This design was run with a modified .lib file in place of the original IHP SG13G2 PDK's. Gate delays, capacitances and power were changed (see the excerpt below), so these are not the results of the original IHP SG13G2. The PDK's .lef, .gds and wire RC files are unchanged.

**config.mk**
```make
export PLATFORM = ihp-sg13g2
export DESIGN_NAME = disp_timing_gen
export DESIGN_NICKNAME = d
export VERILOG_FILES = /design/src/rtl/disp_timing_pkg.sv /design/src/rtl/disp_delay_line.sv /design/src/rtl/disp_timing_gen.sv
export SDC_FILE = /design/constraint.sdc
export NUM_CORES = 1
export LEC_CHECK = 0
export ABC_AREA = 0
export BUFFER_PORTS_ARGS = -buffer_cell sg13g2_buf_4
export CORE_AREA = 24 24 113 116
export DETAILED_ROUTE_END_ITERATION = 12
export DIE_AREA = 0 0 137 140
export LIB_FILES = /design/modified/sg13g2_stdcell_typ_1p20V_25C.lib
export PLACE_DENSITY = 0.82
export SETUP_SLACK_MARGIN = 0.4
export SLEW_MARGIN = 30
export SYNTH_ARGS = -nofsm -noshare
export SYNTH_HDL_FRONTEND = slang
export SYNTH_SLANG_ARGS = --single-unit
```
**constraint.sdc**
```tcl
create_clock -name clk -period 2.1 [get_ports clk]
set_input_delay 0.105 -clock clk [delete_from_list [all_inputs] [get_ports clk]]
set_output_delay 0.105 -clock clk [all_outputs]
set_load 0.01 [all_outputs]
```
**src/rtl/disp_timing_pkg.sv**
```systemverilog
// Shared timing constants, total-derivation helpers and scan state type for the
// display timing generator.
package disp_timing_pkg;

    // 640x480@60 defaults
    localparam int unsigned DEF_H_ACTIVE = 640;
    localparam int unsigned DEF_H_FP     = 16;
    localparam int unsigned DEF_H_SYNC   = 96;
    localparam int unsigned DEF_H_BP     = 48;
    localparam int unsigned DEF_V_ACTIVE = 480;
    localparam int unsigned DEF_V_FP     = 10;
    localparam int unsigned DEF_V_SYNC   = 2;
    localparam int unsigned DEF_V_BP     = 33;
    localparam logic        DEF_SYNC_POL = 1'b0;
    localparam int unsigned DEF_RD_LAT   = 1;

    typedef enum logic {
        IDLE = 1'b0,
        RUN  = 1'b1
    } state_t;

    function automatic int unsigned h_total(input int unsigned active, input int unsigned fp,
                                            input int unsigned sync, input int unsigned bp);
        return active + fp + sync + bp;
    endfunction

    function automatic int unsigned v_total(input int unsigned active, input int unsigned fp,
                                            input int unsigned sync, input int unsigned bp);
        return active + fp + sync + bp;
    endfunction

endpackage

```
**src/rtl/disp_delay_line.sv**
```systemverilog
// Fixed-depth shift register with asynchronous active-low reset to a per-bit value.
module disp_delay_line #(
    parameter int unsigned      DEPTH   = 2,
    parameter int unsigned      WIDTH   = 1,
    parameter logic [WIDTH-1:0] RST_VAL = '0
) (
    input  logic             clk,
    input  logic             reset,
    input  logic [WIDTH-1:0] d,
    output logic [WIDTH-1:0] q
);

    logic [WIDTH-1:0] stage [DEPTH];

    always_ff @(posedge clk or negedge reset) begin
        if (!reset) begin
            for (int unsigned i = 0; i < DEPTH; i++) begin
                stage[i] <= RST_VAL;
            end
        end else begin
            stage[0] <= d;
            for (int unsigned i = 1; i < DEPTH; i++) begin
                stage[i] <= stage[i-1];
            end
        end
    end

    assign q = stage[DEPTH-1];

endmodule

```
**src/rtl/disp_timing_gen.sv**
```systemverilog
// Raster scan-out controller: counters, frame-buffer read strobe and
// sync/data-enable outputs aligned with the returned pixel data.
module disp_timing_gen
    import disp_timing_pkg::*;
#(
    parameter int unsigned H_ACTIVE = DEF_H_ACTIVE,
    parameter int unsigned H_FP     = DEF_H_FP,
    parameter int unsigned H_SYNC   = DEF_H_SYNC,
    parameter int unsigned H_BP     = DEF_H_BP,
    parameter int unsigned V_ACTIVE = DEF_V_ACTIVE,
    parameter int unsigned V_FP     = DEF_V_FP,
    parameter int unsigned V_SYNC   = DEF_V_SYNC,
    parameter int unsigned V_BP     = DEF_V_BP,
    parameter logic        SYNC_POL = DEF_SYNC_POL,
    parameter int unsigned RD_LAT   = DEF_RD_LAT
) (
    input  logic        clk,
    input  logic        reset,
    input  logic        en,
    output logic        rd_en_out,
    input  logic [23:0] data_in,
    output logic [23:0] pix_out,
    output logic        de_out,
    output logic        hsync_out,
    output logic        vsync_out,
    output logic        frame_start
);

    localparam int unsigned H_TOTAL = h_total(H_ACTIVE, H_FP, H_SYNC, H_BP);
    localparam int unsigned V_TOTAL = v_total(V_ACTIVE, V_FP, V_SYNC, V_BP);
    localparam int unsigned HW      = $clog2(H_TOTAL);
    localparam int unsigned VW      = $clog2(V_TOTAL);
    localparam logic [HW-1:0] H_LAST = HW'(H_TOTAL - 1);
    localparam logic [VW-1:0] V_LAST = VW'(V_TOTAL - 1);

    state_t        state, state_nxt;
    logic [HW-1:0] h_cnt, h_nxt;
    logic [VW-1:0] v_cnt, v_nxt;
    logic          frame_end;

    assign frame_end = (h_cnt == H_LAST) && (v_cnt == V_LAST);

    always_ff @(posedge clk or negedge reset) begin
        if (!reset) begin
            state <= IDLE;
            h_cnt <= '0;
            v_cnt <= '0;
        end else begin
            state <= state_nxt;
            h_cnt <= h_nxt;
            v_cnt <= v_nxt;
        end
    end

    // IDLE pins the counters at (0,0) so the first RUN cycle scans pixel (0,0)
    always_comb begin
        state_nxt = state;
        h_nxt     = '0;
        v_nxt     = '0;
        case (state)
            IDLE: begin
                if (en) state_nxt = RUN;
            end
            RUN: begin
                if (frame_end && !en) state_nxt = IDLE;
                if (h_cnt != H_LAST) begin
                    h_nxt = h_cnt + 1'b1;
                    v_nxt = v_cnt;
                end else begin
                    h_nxt = '0;
                    v_nxt = (v_cnt == V_LAST) ? '0 : v_cnt + 1'b1;
                end
            end
            default: state_nxt = IDLE;
        endcase
    end

    logic [31:0] h_pos, v_pos;
    logic        running, active, hs_region, vs_region;
    logic        hs_raw, vs_raw, fs_raw;

    assign h_pos     = 32'(h_cnt);
    assign v_pos     = 32'(v_cnt);
    assign running   = (state == RUN);
    assign active    = running && (h_pos < H_ACTIVE) && (v_pos < V_ACTIVE);
    assign hs_region = running && (h_pos >= H_ACTIVE + H_FP) && (h_pos < H_ACTIVE + H_FP + H_SYNC);
    assign vs_region = running && (v_pos >= V_ACTIVE + V_FP) && (v_pos < V_ACTIVE + V_FP + V_SYNC);
    assign hs_raw    = hs_region ? SYNC_POL : ~SYNC_POL;
    assign vs_raw    = vs_region ? SYNC_POL : ~SYNC_POL;
    assign fs_raw    = active && (h_cnt == '0) && (v_cnt == '0);

    // Timing flags travel RD_LAT+1 stages so they meet data_in at the output register
    logic [3:0] dl_q;
    logic       act_d, hs_d, vs_d, fs_d;

    disp_delay_line #(
        .DEPTH   (RD_LAT + 1),
        .WIDTH   (4),
        .RST_VAL ({1'b0, ~SYNC_POL, ~SYNC_POL, 1'b0})
    ) u_delay (
        .clk   (clk),
        .reset (reset),
        .d     ({active, hs_raw, vs_raw, fs_raw}),
        .q     (dl_q)
    );

    assign {act_d, hs_d, vs_d, fs_d} = dl_q;

    always_ff @(posedge clk or negedge reset) begin
        if (!reset) begin
            rd_en_out   <= 1'b0;
            de_out      <= 1'b0;
            pix_out     <= '0;
            hsync_out   <= ~SYNC_POL;
            vsync_out   <= ~SYNC_POL;
            frame_start <= 1'b0;
        end else begin
            rd_en_out   <= active;
            de_out      <= act_d;
            pix_out     <= act_d ? data_in : '0;
            hsync_out   <= hs_d;
            vsync_out   <= vs_d;
            frame_start <= fs_d;
        end
    end

endmodule
```
**ihp-sg13g2_excerpts/config.mk**
```make
# From ihp-sg13g2/config.mk (excerpt)
# A value set with ?= is a default, which the design's own settings replace.
export DONT_USE_CELLS += \
sg13g2_lgcp_1 \
sg13g2_sighold \
sg13g2_slgcp_1 \
sg13g2_dfrbp_2
export IO_PLACER_V ?= Metal2
export IO_PLACER_H ?= Metal3
export CORE_MARGIN ?= 17.5
export PLACE_DENSITY ?= 0.65
export MIN_ROUTING_LAYER    ?= Metal2
export MAX_ROUTING_LAYER    ?= Metal5
```
**ihp-sg13g2_excerpts/tech.lef**
```lef
# From ihp-sg13g2/lef/sg13g2_tech.lef (excerpt)
LAYER Metal1
  TYPE ROUTING ;
  DIRECTION HORIZONTAL ;
  PITCH 0.42 ;
  WIDTH 0.16 ;
END Metal1
LAYER Metal2
  TYPE ROUTING ;
  DIRECTION VERTICAL ;
  PITCH 0.48 ;
  WIDTH 0.20 ;
END Metal2
LAYER Metal3
  TYPE ROUTING ;
  DIRECTION HORIZONTAL ;
  PITCH 0.42 ;
  WIDTH 0.20 ;
END Metal3
LAYER Metal4
  TYPE ROUTING ;
  DIRECTION VERTICAL ;
  PITCH 0.48 ;
  WIDTH 0.20 ;
END Metal4
LAYER Metal5
  TYPE ROUTING ;
  DIRECTION HORIZONTAL ;
  PITCH 0.42 ;
  WIDTH 0.20 ;
END Metal5
# From ihp-sg13g2/lef/sg13g2_stdcell.lef (excerpt)
SITE CoreSite
  CLASS CORE ;
  SIZE 0.48 BY 3.78 ;
END CoreSite
```
**ihp-sg13g2_excerpts/setRC.tcl**
```tcl
# From ihp-sg13g2/setRC.tcl (excerpt)
# Resistance in kohm and capacitance in pF, per um of wire. Final timing uses extracted values instead.
set_layer_rc -layer Metal2 -resistance 2.53519E-03 -capacitance 1.69121E-04
set_layer_rc -layer Metal3 -resistance 1.54329E-03 -capacitance 1.82832E-04
set_layer_rc -layer Metal4 -resistance 6.31424E-04 -capacitance 1.66454E-04
set_layer_rc -layer Metal5 -resistance 6.84051E-04 -capacitance 8.57431E-05
set_wire_rc -signal -resistance 2.07259E-03 -capacitance 1.73072E-04
set_wire_rc -clock -resistance 2.48603E-03 -capacitance 1.44812E-04
```
**ihp-sg13g2_excerpts/modified/cells.lib**
```liberty
/* Modified .lib (not the original IHP SG13G2 values) */
/* An excerpt, not the whole library; the values are the modified ones that the flow read. Cells:
   for some kinds of gate, the type with the most instances after synthesis of the first run. Some
   cells of the worst setup path after synthesis of the first run are included. Delay tables are
   given for some arcs of that path, cut to the rows and columns near its slews and loads. Further
   tables are examples, with their first few index points only. Everything else is left out. */
/* /design/modified/sg13g2_stdcell_typ_1p20V_25C.lib (modified) */
library (sg13g2_stdcell_typ_1p20V_25C) {
  delay_model : table_lookup;
  capacitive_load_unit (1,pf);
  leakage_power_unit : "1pW";
  time_unit : "1ns";
  voltage_unit : "1V";
  input_threshold_pct_fall : 50;
  input_threshold_pct_rise : 50;
  nom_voltage : 1.2;
  output_threshold_pct_fall : 50;
  output_threshold_pct_rise : 50;
  slew_lower_threshold_pct_fall : 20;
  slew_lower_threshold_pct_rise : 20;
  slew_upper_threshold_pct_fall : 80;
  slew_upper_threshold_pct_rise : 80;
  power_lut_template (POWER_7x7ds1) {
    variable_1 : input_transition_time;
    variable_2 : total_output_net_capacitance;
  }
  lu_table_template (TIMING_DELAY_7x7ds1) {
    variable_1 : input_net_transition;
    variable_2 : total_output_net_capacitance;
  }
  power_lut_template (passive_POWER_7x1ds1) {
    variable_1 : input_transition_time;
  }
  cell (sg13g2_a21oi_1) {
    area : 9.072;
    cell_leakage_power : 204.914;
    pin (Y) {
      direction : "output";
      function : "!((A1*A2)+B1)";
      max_capacitance : 0.3;
      timing () {
        related_pin : "A1";
        timing_sense : negative_unate;
        timing_type : combinational;
        cell_fall (TIMING_DELAY_7x7ds1) {
          index_1 ("0.0186, 0.0966");
          index_2 ("0.001, 0.0234");
          values ( \
            "0.0363282, 0.123535", \
            "0.063142, 0.162184" \
          );
        }
      }
    }
    pin (A1) {
      direction : "input";
      capacitance : 0.00325503;
      rise_capacitance : 0.00322479;
      fall_capacitance : 0.00328527;
    }
    pin (A2) {
      direction : "input";
      capacitance : 0.00329345;
      rise_capacitance : 0.00334349;
      fall_capacitance : 0.00324341;
    }
    pin (B1) {
      direction : "input";
      capacitance : 0.00310855;
      rise_capacitance : 0.0031847;
      fall_capacitance : 0.00303241;
    }
  }
  cell (sg13g2_and2_1) {
    area : 9.072;
    cell_leakage_power : 126.601;
    pin (X) {
      direction : "output";
      function : "(A*B)";
      max_capacitance : 0.3;
      internal_power () {
        related_pin : "B";
        rise_power (POWER_7x7ds1) {
          index_1 ("0.0186, 0.0966");
          index_2 ("0.001, 0.0234");
          values ( \
            "0.00627756, 0.00660088", \
            "0.00607951, 0.00636894" \
          );
        }
      }
    }
    pin (A) {
      direction : "input";
      capacitance : 0.00231373;
      rise_capacitance : 0.00231538;
      fall_capacitance : 0.00231207;
    }
    pin (B) {
      direction : "input";
      capacitance : 0.00230787;
      rise_capacitance : 0.00235644;
      fall_capacitance : 0.00225929;
    }
  }
  cell (sg13g2_and4_2) {
    area : 16.3296;
    pin (X) {
      direction : "output";
      function : "(A*B*C*D)";
      max_capacitance : 0.6;
      timing () {
        related_pin : "B";
        timing_sense : positive_unate;
        timing_type : combinational;
        cell_rise (TIMING_DELAY_7x7ds1) {
          index_1 ("0.0186, 0.0966, 0.174");
          index_2 ("0.001, 0.0468");
          values ( \
            "0.0950673, 0.15577", \
            "0.113933, 0.174595", \
            "0.129965, 0.191314" \
          );
        }
      }
    }
    pin (A) {
      direction : "input";
      capacitance : 0.00216004;
      rise_capacitance : 0.0021521;
      fall_capacitance : 0.00216798;
    }
    pin (B) {
      direction : "input";
      capacitance : 0.00226825;
      rise_capacitance : 0.00230387;
      fall_capacitance : 0.00223264;
    }
    pin (C) {
      direction : "input";
      capacitance : 0.00226625;
      rise_capacitance : 0.0023103;
      fall_capacitance : 0.00222221;
    }
    pin (D) {
      direction : "input";
      capacitance : 0.00227236;
      rise_capacitance : 0.00232497;
      fall_capacitance : 0.00221975;
    }
  }
  cell (sg13g2_buf_1) {
    area : 7.2576;
    cell_leakage_power : 131.277;
    pin (X) {
      direction : "output";
      function : "A";
      max_capacitance : 0.3;
    }
    pin (A) {
      direction : "input";
      capacitance : 0.00162964;
      rise_capacitance : 0.00165077;
      fall_capacitance : 0.00160852;
    }
  }
  cell (sg13g2_buf_4) {
    area : 14.5152;
    pin (X) {
      direction : "output";
      function : "A";
      max_capacitance : 1.2;
      timing () {
        related_pin : "A";
        timing_sense : positive_unate;
        timing_type : combinational;
        cell_fall (TIMING_DELAY_7x7ds1) {
          index_1 ("0.0186, 0.0966");
          index_2 ("0.001, 0.0936");
          values ( \
            "0.046209, 0.093718", \
            "0.0738854, 0.122141" \
          );
        }
      }
    }
    pin (A) {
      direction : "input";
      capacitance : 0.00266555;
      rise_capacitance : 0.00277862;
      fall_capacitance : 0.00255248;
    }
  }
  cell (sg13g2_dfrbpq_1) {
    area : 48.9888;
    cell_leakage_power : 714.722;
    pin (Q) {
      direction : "output";
      function : "IQ";
      max_capacitance : 0.3;
      timing () {
        related_pin : "CLK";
        timing_sense : non_unate;
        timing_type : rising_edge;
        cell_rise (TIMING_DELAY_7x7ds1) {
          index_1 ("0.0186, 0.0966, 0.174");
          index_2 ("0.001, 0.0234");
          values ( \
            "0.104729, 0.148443", \
            "0.129902, 0.174", \
            "0.1471, 0.191118" \
          );
        }
      }
    }
    pin (CLK) {
      direction : "input";
      capacitance : 0.0025758;
      rise_capacitance : 0.0027615;
      fall_capacitance : 0.00235916;
      internal_power () {
        rise_power (passive_POWER_7x1ds1) {
          index_1 ("0.0186, 0.0966");
          values ( \
            "0.0148027, 0.0142851" \
          );
        }
      }
    }
    pin (D) {
      direction : "input";
      capacitance : 0.00132025;
      rise_capacitance : 0.00131086;
      fall_capacitance : 0.00132964;
    }
    pin (RESET_B) {
      direction : "input";
      capacitance : 0.00473059;
      rise_capacitance : 0.00473983;
      fall_capacitance : 0.00472289;
    }
    ff (IQ,IQN) {
      clear : "RESET_B'";
      clocked_on : "CLK";
      next_state : "D";
    }
  }
  cell (sg13g2_inv_1) {
    area : 5.4432;
    cell_leakage_power : 86.9444;
    pin (Y) {
      direction : "output";
      function : "!(A)";
      max_capacitance : 0.3;
      timing () {
        related_pin : "A";
        timing_sense : negative_unate;
        timing_type : combinational;
        cell_rise (TIMING_DELAY_7x7ds1) {
          index_1 ("0.0186, 0.0966, 0.174");
          index_2 ("0.001, 0.0234, 0.039");
          values ( \
            "0.0160405, 0.0662196, 0.0999469", \
            "0.0310701, 0.0993556, 0.134427", \
            "0.0385783, 0.125603, 0.164765" \
          );
        }
      }
    }
    pin (A) {
      direction : "input";
      capacitance : 0.00232263;
      rise_capacitance : 0.00236455;
      fall_capacitance : 0.00228073;
    }
  }
  cell (sg13g2_nand3_1) {
    area : 9.072;
    cell_leakage_power : 122.931;
    pin (Y) {
      direction : "output";
      function : "!(A*B*C)";
      max_capacitance : 0.3;
    }
    pin (A) {
      direction : "input";
      capacitance : 0.00282217;
      rise_capacitance : 0.00285743;
      fall_capacitance : 0.00278692;
    }
    pin (B) {
      direction : "input";
      capacitance : 0.0029493;
      rise_capacitance : 0.00305261;
      fall_capacitance : 0.00284599;
    }
    pin (C) {
      direction : "input";
      capacitance : 0.00291959;
      rise_capacitance : 0.00303825;
      fall_capacitance : 0.00280093;
    }
  }
  cell (sg13g2_nand4_1) {
    area : 10.8864;
    pin (Y) {
      direction : "output";
      function : "!(A*B*C*D)";
      max_capacitance : 0.3;
      timing () {
        related_pin : "B";
        timing_sense : negative_unate;
        timing_type : combinational;
        cell_fall (TIMING_DELAY_7x7ds1) {
          index_1 ("0.0186, 0.0966");
          index_2 ("0.001, 0.0234, 0.039");
          values ( \
            "0.0648131, 0.22677, 0.338094", \
            "0.0883651, 0.255915, 0.367785" \
          );
        }
      }
    }
    pin (A) {
      direction : "input";
      capacitance : 0.00281361;
      rise_capacitance : 0.00284442;
      fall_capacitance : 0.00278279;
    }
    pin (B) {
      direction : "input";
      capacitance : 0.00295013;
      rise_capacitance : 0.00304484;
      fall_capacitance : 0.00285542;
    }
    pin (C) {
      direction : "input";
      capacitance : 0.00296849;
      rise_capacitance : 0.00307565;
      fall_capacitance : 0.00286133;
    }
    pin (D) {
      direction : "input";
      capacitance : 0.00293935;
      rise_capacitance : 0.00305884;
      fall_capacitance : 0.00281987;
    }
  }
  cell (sg13g2_nor2_1) {
    area : 7.2576;
    cell_leakage_power : 89.5574;
    pin (Y) {
      direction : "output";
      function : "!(A+B)";
      max_capacitance : 0.3;
      timing () {
        related_pin : "A";
        timing_sense : negative_unate;
        timing_type : combinational;
        cell_rise (TIMING_DELAY_7x7ds1) {
          index_1 ("0.0186, 0.0966, 0.174");
          index_2 ("0.001, 0.0234, 0.039");
          values ( \
            "0.0222324, 0.091646, 0.139229", \
            "0.0347736, 0.108141, 0.155884", \
            "0.041588, 0.122534, 0.170886" \
          );
        }
      }
      internal_power () {
        related_pin : "B";
        rise_power (POWER_7x7ds1) {
          index_1 ("0.0186, 0.0966");
          index_2 ("0.001, 0.0234, 0.039");
          values ( \
            "0.00223291, 0.00265055, 0.00265306", \
            "0.00214952, 0.00239736, 0.00243286" \
          );
        }
      }
    }
    pin (A) {
      direction : "input";
      capacitance : 0.00255417;
      rise_capacitance : 0.00253023;
      fall_capacitance : 0.00257811;
    }
    pin (B) {
      direction : "input";
      capacitance : 0.00245201;
      rise_capacitance : 0.00251393;
      fall_capacitance : 0.00239009;
    }
  }
  cell (sg13g2_o21ai_1) {
    area : 9.072;
    cell_leakage_power : 164.632;
    pin (Y) {
      direction : "output";
      function : "!((A1+A2)*B1)";
      max_capacitance : 0.3;
      timing () {
        related_pin : "A1";
        timing_sense : negative_unate;
        timing_type : combinational;
        cell_rise (TIMING_DELAY_7x7ds1) {
          index_1 ("0.0186, 0.0966");
          index_2 ("0.001, 0.0234");
          values ( \
            "0.046789, 0.156539", \
            "0.0667438, 0.179222" \
          );
        }
      }
    }
    pin (A1) {
      direction : "input";
      capacitance : 0.0030344;
      rise_capacitance : 0.00311776;
      fall_capacitance : 0.00295103;
    }
    pin (A2) {
      direction : "input";
      capacitance : 0.00300654;
      rise_capacitance : 0.00317479;
      fall_capacitance : 0.00283829;
    }
    pin (B1) {
      direction : "input";
      capacitance : 0.00288867;
      rise_capacitance : 0.00296966;
      fall_capacitance : 0.00280768;
    }
  }
  cell (sg13g2_or4_1) {
    area : 14.5152;
    cell_leakage_power : 150.172;
    pin (X) {
      direction : "output";
      function : "(A+B+C+D)";
      max_capacitance : 0.3;
      timing () {
        related_pin : "C";
        timing_sense : positive_unate;
        timing_type : combinational;
        cell_fall (TIMING_DELAY_7x7ds1) {
          index_1 ("0.0186, 0.0966");
          index_2 ("0.001, 0.0234");
          values ( \
            "0.083119, 0.126439", \
            "0.0959325, 0.139571" \
          );
        }
      }
    }
    pin (A) {
      direction : "input";
      capacitance : 0.0024067;
      rise_capacitance : 0.00241895;
      fall_capacitance : 0.00239445;
    }
    pin (B) {
      direction : "input";
      capacitance : 0.00232235;
      rise_capacitance : 0.00235499;
      fall_capacitance : 0.00228972;
    }
    pin (C) {
      direction : "input";
      capacitance : 0.00229188;
      rise_capacitance : 0.00233929;
      fall_capacitance : 0.00224448;
    }
    pin (D) {
      direction : "input";
      capacitance : 0.00221553;
      rise_capacitance : 0.00231251;
      fall_capacitance : 0.00211855;
    }
  }
  cell (sg13g2_xnor2_1) {
    area : 14.5152;
    cell_leakage_power : 333.052;
    pin (Y) {
      direction : "output";
      function : "!(A^B)";
      max_capacitance : 0.3;
      timing () {
        related_pin : "A";
        timing_sense : non_unate;
        timing_type : combinational;
        cell_rise (TIMING_DELAY_7x7ds1) {
          index_1 ("0.0186, 0.0966");
          index_2 ("0.001, 0.0234");
          values ( \
            "0.0467806, 0.160317", \
            "0.0704665, 0.187981" \
          );
        }
      }
    }
    pin (A) {
      direction : "input";
      capacitance : 0.00522826;
      rise_capacitance : 0.00525913;
      fall_capacitance : 0.0051974;
    }
    pin (B) {
      direction : "input";
      capacitance : 0.00473213;
      rise_capacitance : 0.00475194;
      fall_capacitance : 0.00471232;
    }
  }
}
```
(results with the modified .lib)
* Use of the excerpt's cells after synthesis of the first run
** Instances and area
- dfrbpq_1 :: count 57, area 2792.4 um^2
- and2_1 :: count 27, area 244.9 um^2
- nor2_1 :: count 20, area 145.2 um^2
- inv_1 :: count 11, area 59.9 um^2
- xnor2_1 :: count 10, area 145.2 um^2
- nand3_1 :: count 10, area 90.7 um^2
- nand4_1 :: count 5, area 54.4 um^2
- a21oi_1 :: count 5, area 45.4 um^2
- buf_1 :: count 5, area 36.3 um^2
- or4_1 :: count 3, area 43.5 um^2
- o21ai_1 :: count 3, area 27.2 um^2
- buf_4 :: count 2, area 29.0 um^2
- and4_2 :: count 1, area 16.3 um^2
- other types (13) :: count 38, area 499.0 um^2
- all cells :: count 197, area 4229.4 um^2

* Worst setup path after synthesis of the first run, arc by arc
Ideal clock, no wire load.
** Launch
- Path kind :: flip-flop to flip-flop
- Launch clock arrival :: 0.0000 ns
** Arcs
- dfrbpq_1 :: pins CLK -> Q, edge in and out rise -> rise, input transition 0.0000 ns, load capacitance 0.0156 pF, cell delay 0.1273 ns, arrival at the output 0.1273 ns
- and4_2 :: pins B -> X, edge in and out rise -> rise, input transition 0.0492 ns, load capacitance 0.0132 pF, cell delay 0.1186 ns, arrival at the output 0.2459 ns
- nand4_1 :: pins B -> Y, edge in and out rise -> fall, input transition 0.0378 ns, load capacitance 0.0048 pF, cell delay 0.0986 ns, arrival at the output 0.3445 ns
- buf_4 :: pins A -> X, edge in and out fall -> fall, input transition 0.0843 ns, load capacitance 0.0269 pF, cell delay 0.0830 ns, arrival at the output 0.4275 ns
- or4_1 :: pins C -> X, edge in and out fall -> fall, input transition 0.0275 ns, load capacitance 0.0111 pF, cell delay 0.1040 ns, arrival at the output 0.5315 ns
- nand3_1 :: pins B -> Y, edge in and out fall -> rise, input transition 0.0339 ns, load capacitance 0.0032 pF, cell delay 0.0378 ns, arrival at the output 0.5693 ns
- a21oi_1 :: pins A1 -> Y, edge in and out rise -> fall, input transition 0.0309 ns, load capacitance 0.0013 pF, cell delay 0.0419 ns, arrival at the output 0.6112 ns
** At the end point
- Arrival time :: 0.6112 ns
- Data required time :: 2.0182 ns
- Setup slack :: 1.4070 ns

(results with the modified .lib)
==> metrics.yaml, run 1 <==
critical_path:
  critical-path-top-delay-family: "simple AND/OR/NAND/NOR gates"
  cp_num_buf_inv: 1
  cp_slowest_stage_delay_ps: 160
  arrival_ps: 1030
  crit_chain: "and4_2, nand4_1, buf_1, or4_1, nand2b_1, a21oi_1"
  path_max_fanout: 8
  crit_path_end_kind: "flop"
  slowest_stage: "nand4_1"
  critPathRequiredTime_ps: 2220
  worstSetupStartpointType: "flop"
  critPathKind: "flop to flop"
status:
  status: "complete, but fails checks"
  violations: "fanout limit"
synthesis:
  synth_top_area_share_pct: 66.02
  syn_nets: 224
  synth-main-ff-cell: "dfrbpq_1"
  synth.distinct_cells: 26
  synth_commonest_cells: "dfrbpq_1, and2_1, nor2_1"
  ys_seq_area_share_pct: 66.02
  synthTopCellsByArea: "dfrbpq_1, and2_1, nor2_1, xnor2_1, buf_16"
  yosysMostFrequentCell: "dfrbpq_1"
  ys_seq_elements: 57
  syn_area_um2: 4229
  avgSynthCellArea_um2: 21.47
  ys_warn_count: 1
  synthCells: 197
  yosys.area.top_type: "dfrbpq_1"
placement:
  io_buffers: 55
  dpl.hpwl_mm: 5.708
  place_congestion: 0.5326
floorplanning:
  start_util_pct: 54.78
  rows: 23
  taps: 0
  io_pins: 56
  die_w_um: 137
  die_area_um2: 19180
  die_h_um: 140
  design.core.area_um2: 7720
detailed_routing:
  wl_mm: 9.000
  first_pass_iters: 4
  vias: 1759
  wl_per_cell_um: 29.61
  route.detailed.drc: 0
  vias_per_cell: 5.786
  drt_iter0_markers: 142
  antenna_left: 0
timing:
  drv_fanout: 1
  skew_ps: 2.161
  max_freq_mhz: 1099
  slew_headroom_pct: 92.51
  rsz0062_at_grt: "false"
  final-setup-viol-count: 0
  tns_ps: 0
  tightest_slew_ps: 187.8
  slew_violations: 0
  hold_violations: 0
  finalCritPeriodShare_pct: 43.34
  period_minus_slack_ps: 910.2
finish:
  n_antenna_cell: 0
  area_growth_syn_to_layout_pct: 37.02
  layout-drive-gt1-share_pct: 27.63
  fillerInstances: 274
  utilization_pct: 75.06
  nets: 326
min_path:
  min_path_type: "input pin to flop"
clock_network:
  cts_buffers: 17
  cts_root_buffer: "buf_4"
  cts_tree: "done"
  clock_sinks: 57
  htreeDepth: 4
  ctsLongestPathBuffers: 2
  path_clk_slew_ps: 20
  cts_setup_buffers: 0
  clkLatencyLatePin_ps: 200
global_route:
  overflow: 0
  grt_util_all_layers_pct: 6.255
  grt_pass1_vias: 1756
  grt_first_pass_wirelength_mm: 12.88
  grt_max_degree: 17
  antenna_found_initial: 0
job:
  cap_violations: 0
power:
  peakVddDrop_mv: 3.068
  p_leak_uw: 0.2989
  p_per_area_nw_per_um2: 496.3
==> metrics by stage <==
| step | hold slack, ps | instances | total power, uW | worst slack [ps] | instance area (um2) |
|---|---|---|---|---|---|
| after global routing | 0.2848 | 304 | 2942 | 1143 | 5795 |
| after detailed placement | 122.1 | 258 | 2046 | 1208 | 4942 |
| after global placement | 123.3 | 258 | 2043 | 1238 | 4942 |
| after CTS | 1.298 | 299 | 2860 | 1200 | 5714 |
| after floorplan | 121.7 | 197 | 1986 | 1407 | 4229 |
| final | 12.85 | 304 | 2876 | 1190 | 5795 |
==> cell families (layout without fill, tap and decap cells) <==
logic type	count (synthesis)	in the layout	share of synthesized area, %
AOI/OAI and AO/OA	9	9	2.059
DFF	57	57	66.02
xor gates and xnor gates	14	14	4.805
buffers and inverters	21	128	6.178
and+or+nand+nor	96	96	20.94
==> repair_timing <==
item	4_1_cts	5_1_grt
gates resized for setup	0	0
hold endpoints to repair	17	5
hold buffers	17	5
==> state kept, by name (all words and copies together) (netlist names) <==
signal         cells
pix_out           24
vsync_out          1
running            1
h_cnt             10
hsync_out          1
rd_en_out          1
de_out             1
v_cnt             10
u_delay.stage      3
u_delay.q          4
frame_start        1
==> metal layers <==
metal	vias to the layer above	wire, um	global-route usage, %
Metal5	-	0	0
Metal4	0	115	0
Metal3	22	4029	10.14
Metal2	832	4854	15.53
Metal1	905	-	-
==> worst register-to-register path, delay by kind of cell (launching register included) <==
kind,cells,stage delay (ps)
AOI/OAI and AO/OA,1,70
buffers and inverters,1,130
DFF,1,150
and+or+nand+nor,4,470
==> cell type report <==
cell class,count,area (um2),share of cell area [%]
Clock buffer,24,493.5,8.516
Multi-Input combinational cell,119,1176,20.29
Timing Repair Buffer,93,1274,21.98
Inverter,11,59.88,1.033
Sequential cell,57,2792,48.18
==> cells in the final DEF (no fill, tap or decap) <==
cell type and instances:
or2_2 1, nor3_1 6, dfrbpq_1 57, and3_1 1
nand2_1 8, nand3_1 10, nand2b_2 1, o21ai_1 3
or2_1 2, nor2_1 20, xnor2_1 10, nor4_1 7
buf_8 16, nand4_1 5, nor3_2 1, or4_1 3
and2_1 27, buf_4 63, buf_1 16, and4_2 1
inv_1 11, xor2_1 4, dlygate4sd3_1 22, a21oi_1 5
nand2_2 1, nand2b_1 2, a221oi_1 1
==> final timing paths <==
| kind | slack, ps | end | from | cells after the start |
|---|---|---|---|---|
| setup / recovery | 1190 | v_cnt[9] | h_cnt[0] | 6 |
| hold / removal | 10 | pix_out[5] | data_in[5] | 2 |
| setup reg to reg | 1190 | v_cnt[9] | h_cnt[0] | 6 |
| hold reg to reg | 130 | vsync_out | u_delay.q[1] | 0 |
| max in group asynchronous | 1570 | pix_out[7] | reset | 4 |
| min in group asynchronous | 30 | h_cnt[5] | reset | 1 |
==> power breakdown <==
group	internal, uW	switching, uW
logic	57.6	40.1
clock network	515	300
registers	1960	5.41
Power figures use the tool's default switching activity.
==> run 2, diff against run 1 <==
- ABC_AREA: 0 -> 1
- CORE_AREA: 24 24 113 116 -> 24 24 115 118
- DIE_AREA: 0 0 137 140 -> 0 0 139 142
- PLACE_DENSITY: 0.82 -> 0.78
- clock period: 2.1 -> 0.9 ns (I/O delays scaled with it)
(results with the modified .lib)
==> run 2 against run 1 <==
Net effect:
- the run still ends with fanout limit unresolved
- critical path depth rose by 2
- highest routed layer is now Metal5
- flip-flop and latch count is the same
- power rose to 2.7 times the previous value
- sequential share of layout area fell by 5.9 points
- core utilization increased by 5.8 points
- global-route usage up 1.1 points
- non-clock buffer count rose by 40
- cell area is 15% higher
- clock power rose by 130%
- setup slack got worse by 920 ps
- routed wire length grew 18%
- largest cell class unchanged
==> metrics.yaml, run 2 <==
synthesis:
  yosysMostFrequentCell: "dfrbpq_1"
  syn_nets: 259
  avgSynthCellArea_um2: 18.14
  synthTopCellsByArea: "dfrbpq_1, nor2_1, nor2b_1, nor3_1, inv_1"
  synth_top_area_share_pct: 66.36
  synth-main-ff-cell: "dfrbpq_1"
  synth_compound_area_share_pct: 0.4312
  syn_area_um2: 4208
  synth.area.mux_share_pct: 0
  synth_comb_area_leader: "simple AND/OR/NAND/NOR gates"
  ys_seq_area_share_pct: 66.36
  yosys.area.top_type: "dfrbpq_1"
  synthCells: 232
  synth.distinct_cells: 20
  synth_xor_xnor_area_share_pct: 0.6900
  synth_commonest_cells: "dfrbpq_1, nor2_1, inv_1"
  ys_seq_elements: 57
  yosys.area_share.simple_pct: 26.74
  ys_warn_count: 1
critical_path:
  crit_path_end_kind: "flop"
  path_max_fanout: 4
  rr_worst_depth: 8
  crit_chain: "nand2_2, nor3_2, buf_1, buf_2, nand2_2, nor3_2, nor2_1, nor3_1"
  cp_slowest_stage_delay_ps: 130
  endpoint: "h_cnt[9]"
  r2r-end: "h_cnt[9]"
  arrival_ps: 750
  worstSetupStartpointType: "flop"
  critPathKind: "flop to flop"
  regToRegStartpoint: "h_cnt[0]"
  rrSetupSlack_ps: 270
  slowest_stage: "dfrbpq_2"
  critPathLaunch: "h_cnt[0]"
  critPathRequiredTime_ps: 1020
finish:
  top_register: "pix_out"
  layout-drive-gt1-share_pct: 44.04
  area_growth_syn_to_layout_pct: 58.13
  nets: 408
  final_common_cell: "buf_4"
  final_cell_area_um2: 6653
  largest_reg_flops: 24
  utilization_pct: 80.84
  fillerInstances: 259
  n_antenna_cell: 0
  layout_common_cells: "buf_4, dfrbpq_1, buf_1, nor2_1, nor2b_1"
  reg_top3: "pix_out: 24 flops, h_cnt: 10 flops, v_cnt: 10 flops"
job:
  cap_violations: 0
placement:
  place_area_um2: 5104
  dpl.hpwl_mm: 6.016
  place_congestion: 0.5618
  io_buffers: 55
floorplanning:
  start_util_pct: 51.12
  die_area_um2: 19740
  die_w_um: 139
  taps: 0
  design.core.area_um2: 8230
  io_pins: 56
  die_h_um: 142
  rows: 24
power:
  p_per_area_nw_per_um2: 1149
  power.total_uw: 7642
  p_leak_uw: 0.2726
  peakVddDrop_mv: 10.01
detailed_routing:
  drt_iter0_markers: 127
  first_pass_iters: 4
  route.detailed.drc: 0
  vias: 2187
  wl_per_cell_um: 27.62
  vias_per_cell: 5.666
  antenna_left: 0
  wl_mm: 10.66
global_route:
  grt_max_degree: 17
  grt_pass1_vias: 2167
  grt_first_pass_wirelength_mm: 15.54
  antenna_found_initial: 0
  overflow: 0
  grt_util_all_layers_pct: 7.381
timing:
  slew_headroom_pct: 93.43
  tns_ps: 0
  tightest_slew_ps: 164.7
  slew_violations: 0
  max_freq_mhz: 1579
  final-setup-viol-count: 0
  skew_ps: 2.657
  drv_fanout: 1
  period_minus_slack_ps: 633.4
  finalCritPeriodShare_pct: 70.38
  rsz0062_at_grt: "true"
  hold_violations: 0
clock_network:
  ctsLongestPathBuffers: 2
  cts_tree: "done"
  clkLatencyLatePin_ps: 200
  clock_sinks: 57
  cts_root_buffer: "buf_4"
  cts_buffers: 17
  htreeDepth: 4
  path_clk_slew_ps: 20
status:
  violations: "fanout limit"
  status: "complete, but fails checks"
min_path:
  min_path_type: "input pin to async pin"
run 2: cell types whose count changed in the layout (fill, tap and decap cells not counted), moves of 12 or more:
cell	delta
nor3_2	+21
buf_1	+22
inv_1	+12
and2_1	-27
nor2_2	+16
nor2b_1	+29
nor2_1	+13
run 2: how the worst min path moves through the flow:
stage | cells after the start | end | start | slack [ps]
finish | 2 | v_cnt[9] | reset | 100
floorplan | 1 | pix_out[15] | data_in[15] | 100
CTS | 2 | v_cnt[9] | reset | 100
global placement | 0 | u_delay.q[2] | u_delay.stage[6] | 120
global route | 2 | v_cnt[9] | reset | 100
detailed placement | 0 | hsync_out | u_delay.q[2] | 120
run 2: metrics by stage:
stage / hold slack, ps / instances / setup WS (ps)
2_1_floorplan: 96.04 / 232 / 405.5
5_1_grt: 98.88 / 386 / 238.7
3_5_place_dp: 122.1 / 300 / 233.2
3_3_place_gp: 122.2 / 300 / 288.8
6_report: 99.74 / 386 / 266.6
4_1_cts: 96.66 / 377 / 339.5
run 2: cell families (layout without fill, tap and decap cells):
family,Yosys count,count (layout)
AOI/OAI and AO/OA,2,2
buffers and inverters,42,196
and+or+nand+nor,129,129
DFF,57,57
xor gates and xnor gates,2,2
run 2: critical path, delay by kind of cell, from the launching register on:
| kind | cells | cell delay [ps] |
|---|---|---|
| buffers and inverters | 2 | 120 |
| flip-flops | 1 | 130 |
| AND/OR/NAND/NOR | 6 | 290 |
run 2: area by class of cell:
cell class / count / area [um2] / area share, %
clock buffer: 24 / 493.5 / 7.418
inverter: 39 / 270.3 / 4.063
multi-input combinational: 133 / 1393 / 20.94
sequential: 57 / 2812 / 42.27
timing repair buffer: 133 / 1684 / 25.31
run 2: timing repair:
action	4_1_cts	5_1_grt
setup buffers	27	9
hold endpoints to repair	30	0
hold buffers	26	0
gates resized for setup	40	47
cloned	0	0
pin swaps	15	14
endpoints found under the setup margin	17	33
run 2: power breakdown:
| part | internal [uW] | switching [uW] | total, uW |
|---|---|---|---|
| logic | 367 | 394 | 761 |
| clock network | 1200 | 675 | 1880 |
| registers | 4900 | 101 | 5010 |
| total | 6470 | 1170 | 7640 |
run 2: routing by layer:
| layer | wire length (um) | track usage [%] | vias up |
|---|---|---|---|
| Metal1 | - | - | 1075 |
| Metal2 | 5699 | 19.96 | 1020 |
| Metal3 | 4294 | 10.59 | 90 |
| Metal4 | 655 | 0.2391 | 2 |
| Metal5 | 10 | 0 | - |
==> run 3, diff against run 2 <==
- clock period: 0.9 -> 0.8 ns (I/O delays scaled with it)
(results with the modified .lib)
==> run 3 against run 2 <==
Net effect:
- the run still ends with fanout limit unresolved
- via count rose by 11%
- global-route usage grew 0.78 points
- sequential power up 13%
- critical path type unchanged
==> metrics.yaml, run 3 (synthesis gave the netlist of run 2 again) <==
timing:
  skew_ps: 2.974
  period_minus_slack_ps: 614.6
  tightest_slew_ps: 176.1
  finalCritPeriodShare_pct: 76.83
  final-setup-viol-count: 0
  tns_ps: 0
  max_freq_mhz: 1627
  slew_headroom_pct: 92.98
  hold_violations: 0
  rsz0062_at_grt: "true"
  timing.hold.ws_ps: 84.26
  drv_fanout: 1
  slew_violations: 0
finish:
  layout_common_cells: "buf_8, buf_1, buf_4, nor2_1, dfrbpq_1"
  top_register: "pix_out"
  largest_reg_flops: 24
  final_common_cell: "buf_8"
  n_antenna_cell: 0
  reg_top3: "pix_out: 24 flops, h_cnt: 10 flops, v_cnt: 10 flops"
  area_growth_syn_to_layout_pct: 66.06
  layout-drive-gt1-share_pct: 48.85
  nets: 413
global_route:
  overflow: 0
  grt_first_pass_wirelength_mm: 17.05
  grt_util_all_layers_pct: 8.165
  antenna_found_initial: 0
  grt_max_degree: 17
  grt_pass1_vias: 2246
detailed_routing:
  wl_metal2_mm: 7.025
  wl_metal3_mm: 5.768
  drt_iter0_markers: 289
  first_pass_iters: 5
  wl_mm: 14.02
  route.detailed.drc: 0
  vias: 2435
  wl_per_cell_um: 35.85
  vias_per_cell: 6.228
  dr_wl_metal4_mm: 1.226
  antenna_left: 0
floorplanning:
  io_pins: 56
  start_util_pct: 51.12
  taps: 0
  design.core.area_um2: 8230
  die_area_um2: 19740
  die_h_um: 142
  die_w_um: 139
  rows: 24
placement:
  dpl.hpwl_mm: 5.907
  io_buffers: 55
  place_congestion: 0.5712
clock_network:
  ctsLongestPathBuffers: 2
  htreeDepth: 4
  cts_root_buffer: "buf_4"
  clkLatencyLatePin_ps: 200
  cts_tree: "done"
  cts_buffers: 17
  clock_sinks: 57
  path_clk_slew_ps: 20
critical_path:
  cp_slowest_stage_delay_ps: 130
  critPathRequiredTime_ps: 930
  critPathKind: "flop to flop"
  slowest_stage: "dfrbpq_2"
  path_max_fanout: 3
  crit_chain: "nand2_2, nor3_2, buf_1, buf_1, buf_1, buf_1, buf_2, nor2_2"
  worstSetupStartpointType: "flop"
  crit_path_end_kind: "flop"
  arrival_ps: 740
  crit_path_frequent_cell: "buf_1"
status:
  status: "complete, but fails checks"
  violations: "fanout limit"
power:
  power.total_uw: 8874
  p_per_area_nw_per_um2: 1270
  p_leak_uw: 0.2517
  peakVddDrop_mv: 6.605
min_path:
  min_path_type: "input pin to async pin"
job:
  cap_violations: 0
## run 3: cell count changes in the layout (fill, tap and decap cells not counted), sizes merged
| cell | before | now |
|---|---|---|
| buf | 131 | 136 |
## run 3: area by class of cell
type,count,area [um2]
Fill cell,209,1243
Clock buffer,24,493.5
Multi-Input combinational cell,133,1383
Inverter,39,263.1
Timing Repair Buffer,138,2009
Sequential cell,57,2840
## run 3: metal layers
metal | share of wire (%) | track usage (%) | up-vias
Metal4 | 8.7 | 0.6694 | 0
Metal5 | 0 | 0 | -
Metal2 | 50 | 20.89 | 1225
Metal3 | 41 | 12.30 | 136
Metal1 | - | - | 1074
## run 3: stage by stage
| step | area, um2 | utilization [%] | cells | setup slack, ps |
|---|---|---|---|---|
| 6_report | 6987 | 84.90 | 391 | 185.4 |
| 5_1_grt | 6987 | 84.90 | 391 | 120.8 |
| 4_1_cts | 6679 | 81.15 | 378 | 241.2 |
| 3_5_place_dp | 5142 | 62.48 | 301 | 167.8 |
| 3_3_place_gp | 5142 | 62.48 | 301 | 205.4 |
| 2_1_floorplan | 4240 | - | 232 | 309.2 |
## run 3: worst paths after layout
| path | slack, ps | from | depth (start not counted) | end |
|---|---|---|---|---|
| hold / removal | 80 | reset | 2 | h_cnt[7] |
| setup / recovery | 190 | v_cnt[5] | 8 | rd_en_out |
| max in group asynchronous | 480 | reset | 2 | h_cnt[4] |
| setup reg to reg | 190 | v_cnt[5] | 8 | rd_en_out |
| min in group clk | 130 | u_delay.stage[5] | 0 | u_delay.q[1] |
| hold reg to reg | 130 | u_delay.stage[5] | 0 | u_delay.q[1] |
## run 3: worst max-delay path: cells and delay by family, from the launching register on
kind / cells / cell delay, ps
buf+inv: 5 / 250
simple gates: 3 / 160
flops: 1 / 130
## run 3: repair_timing
| item | in CTS | in global routing |
|---|---|---|
| pin swaps | 14 | 22 |
| setup buffers | 27 | 13 |
| setup endpoints to repair | 66 | 74 |
| endpoints found under the hold margin | 27 | 0 |
| hold buffers | 26 | 0 |
| gates resized for setup | 75 | 55 |
## run 3: power by group
group | internal [uW] | switching, uW
logic | 491 | 521
clock network | 1350 | 867
registers | 5520 | 120
total | 7370 | 1510
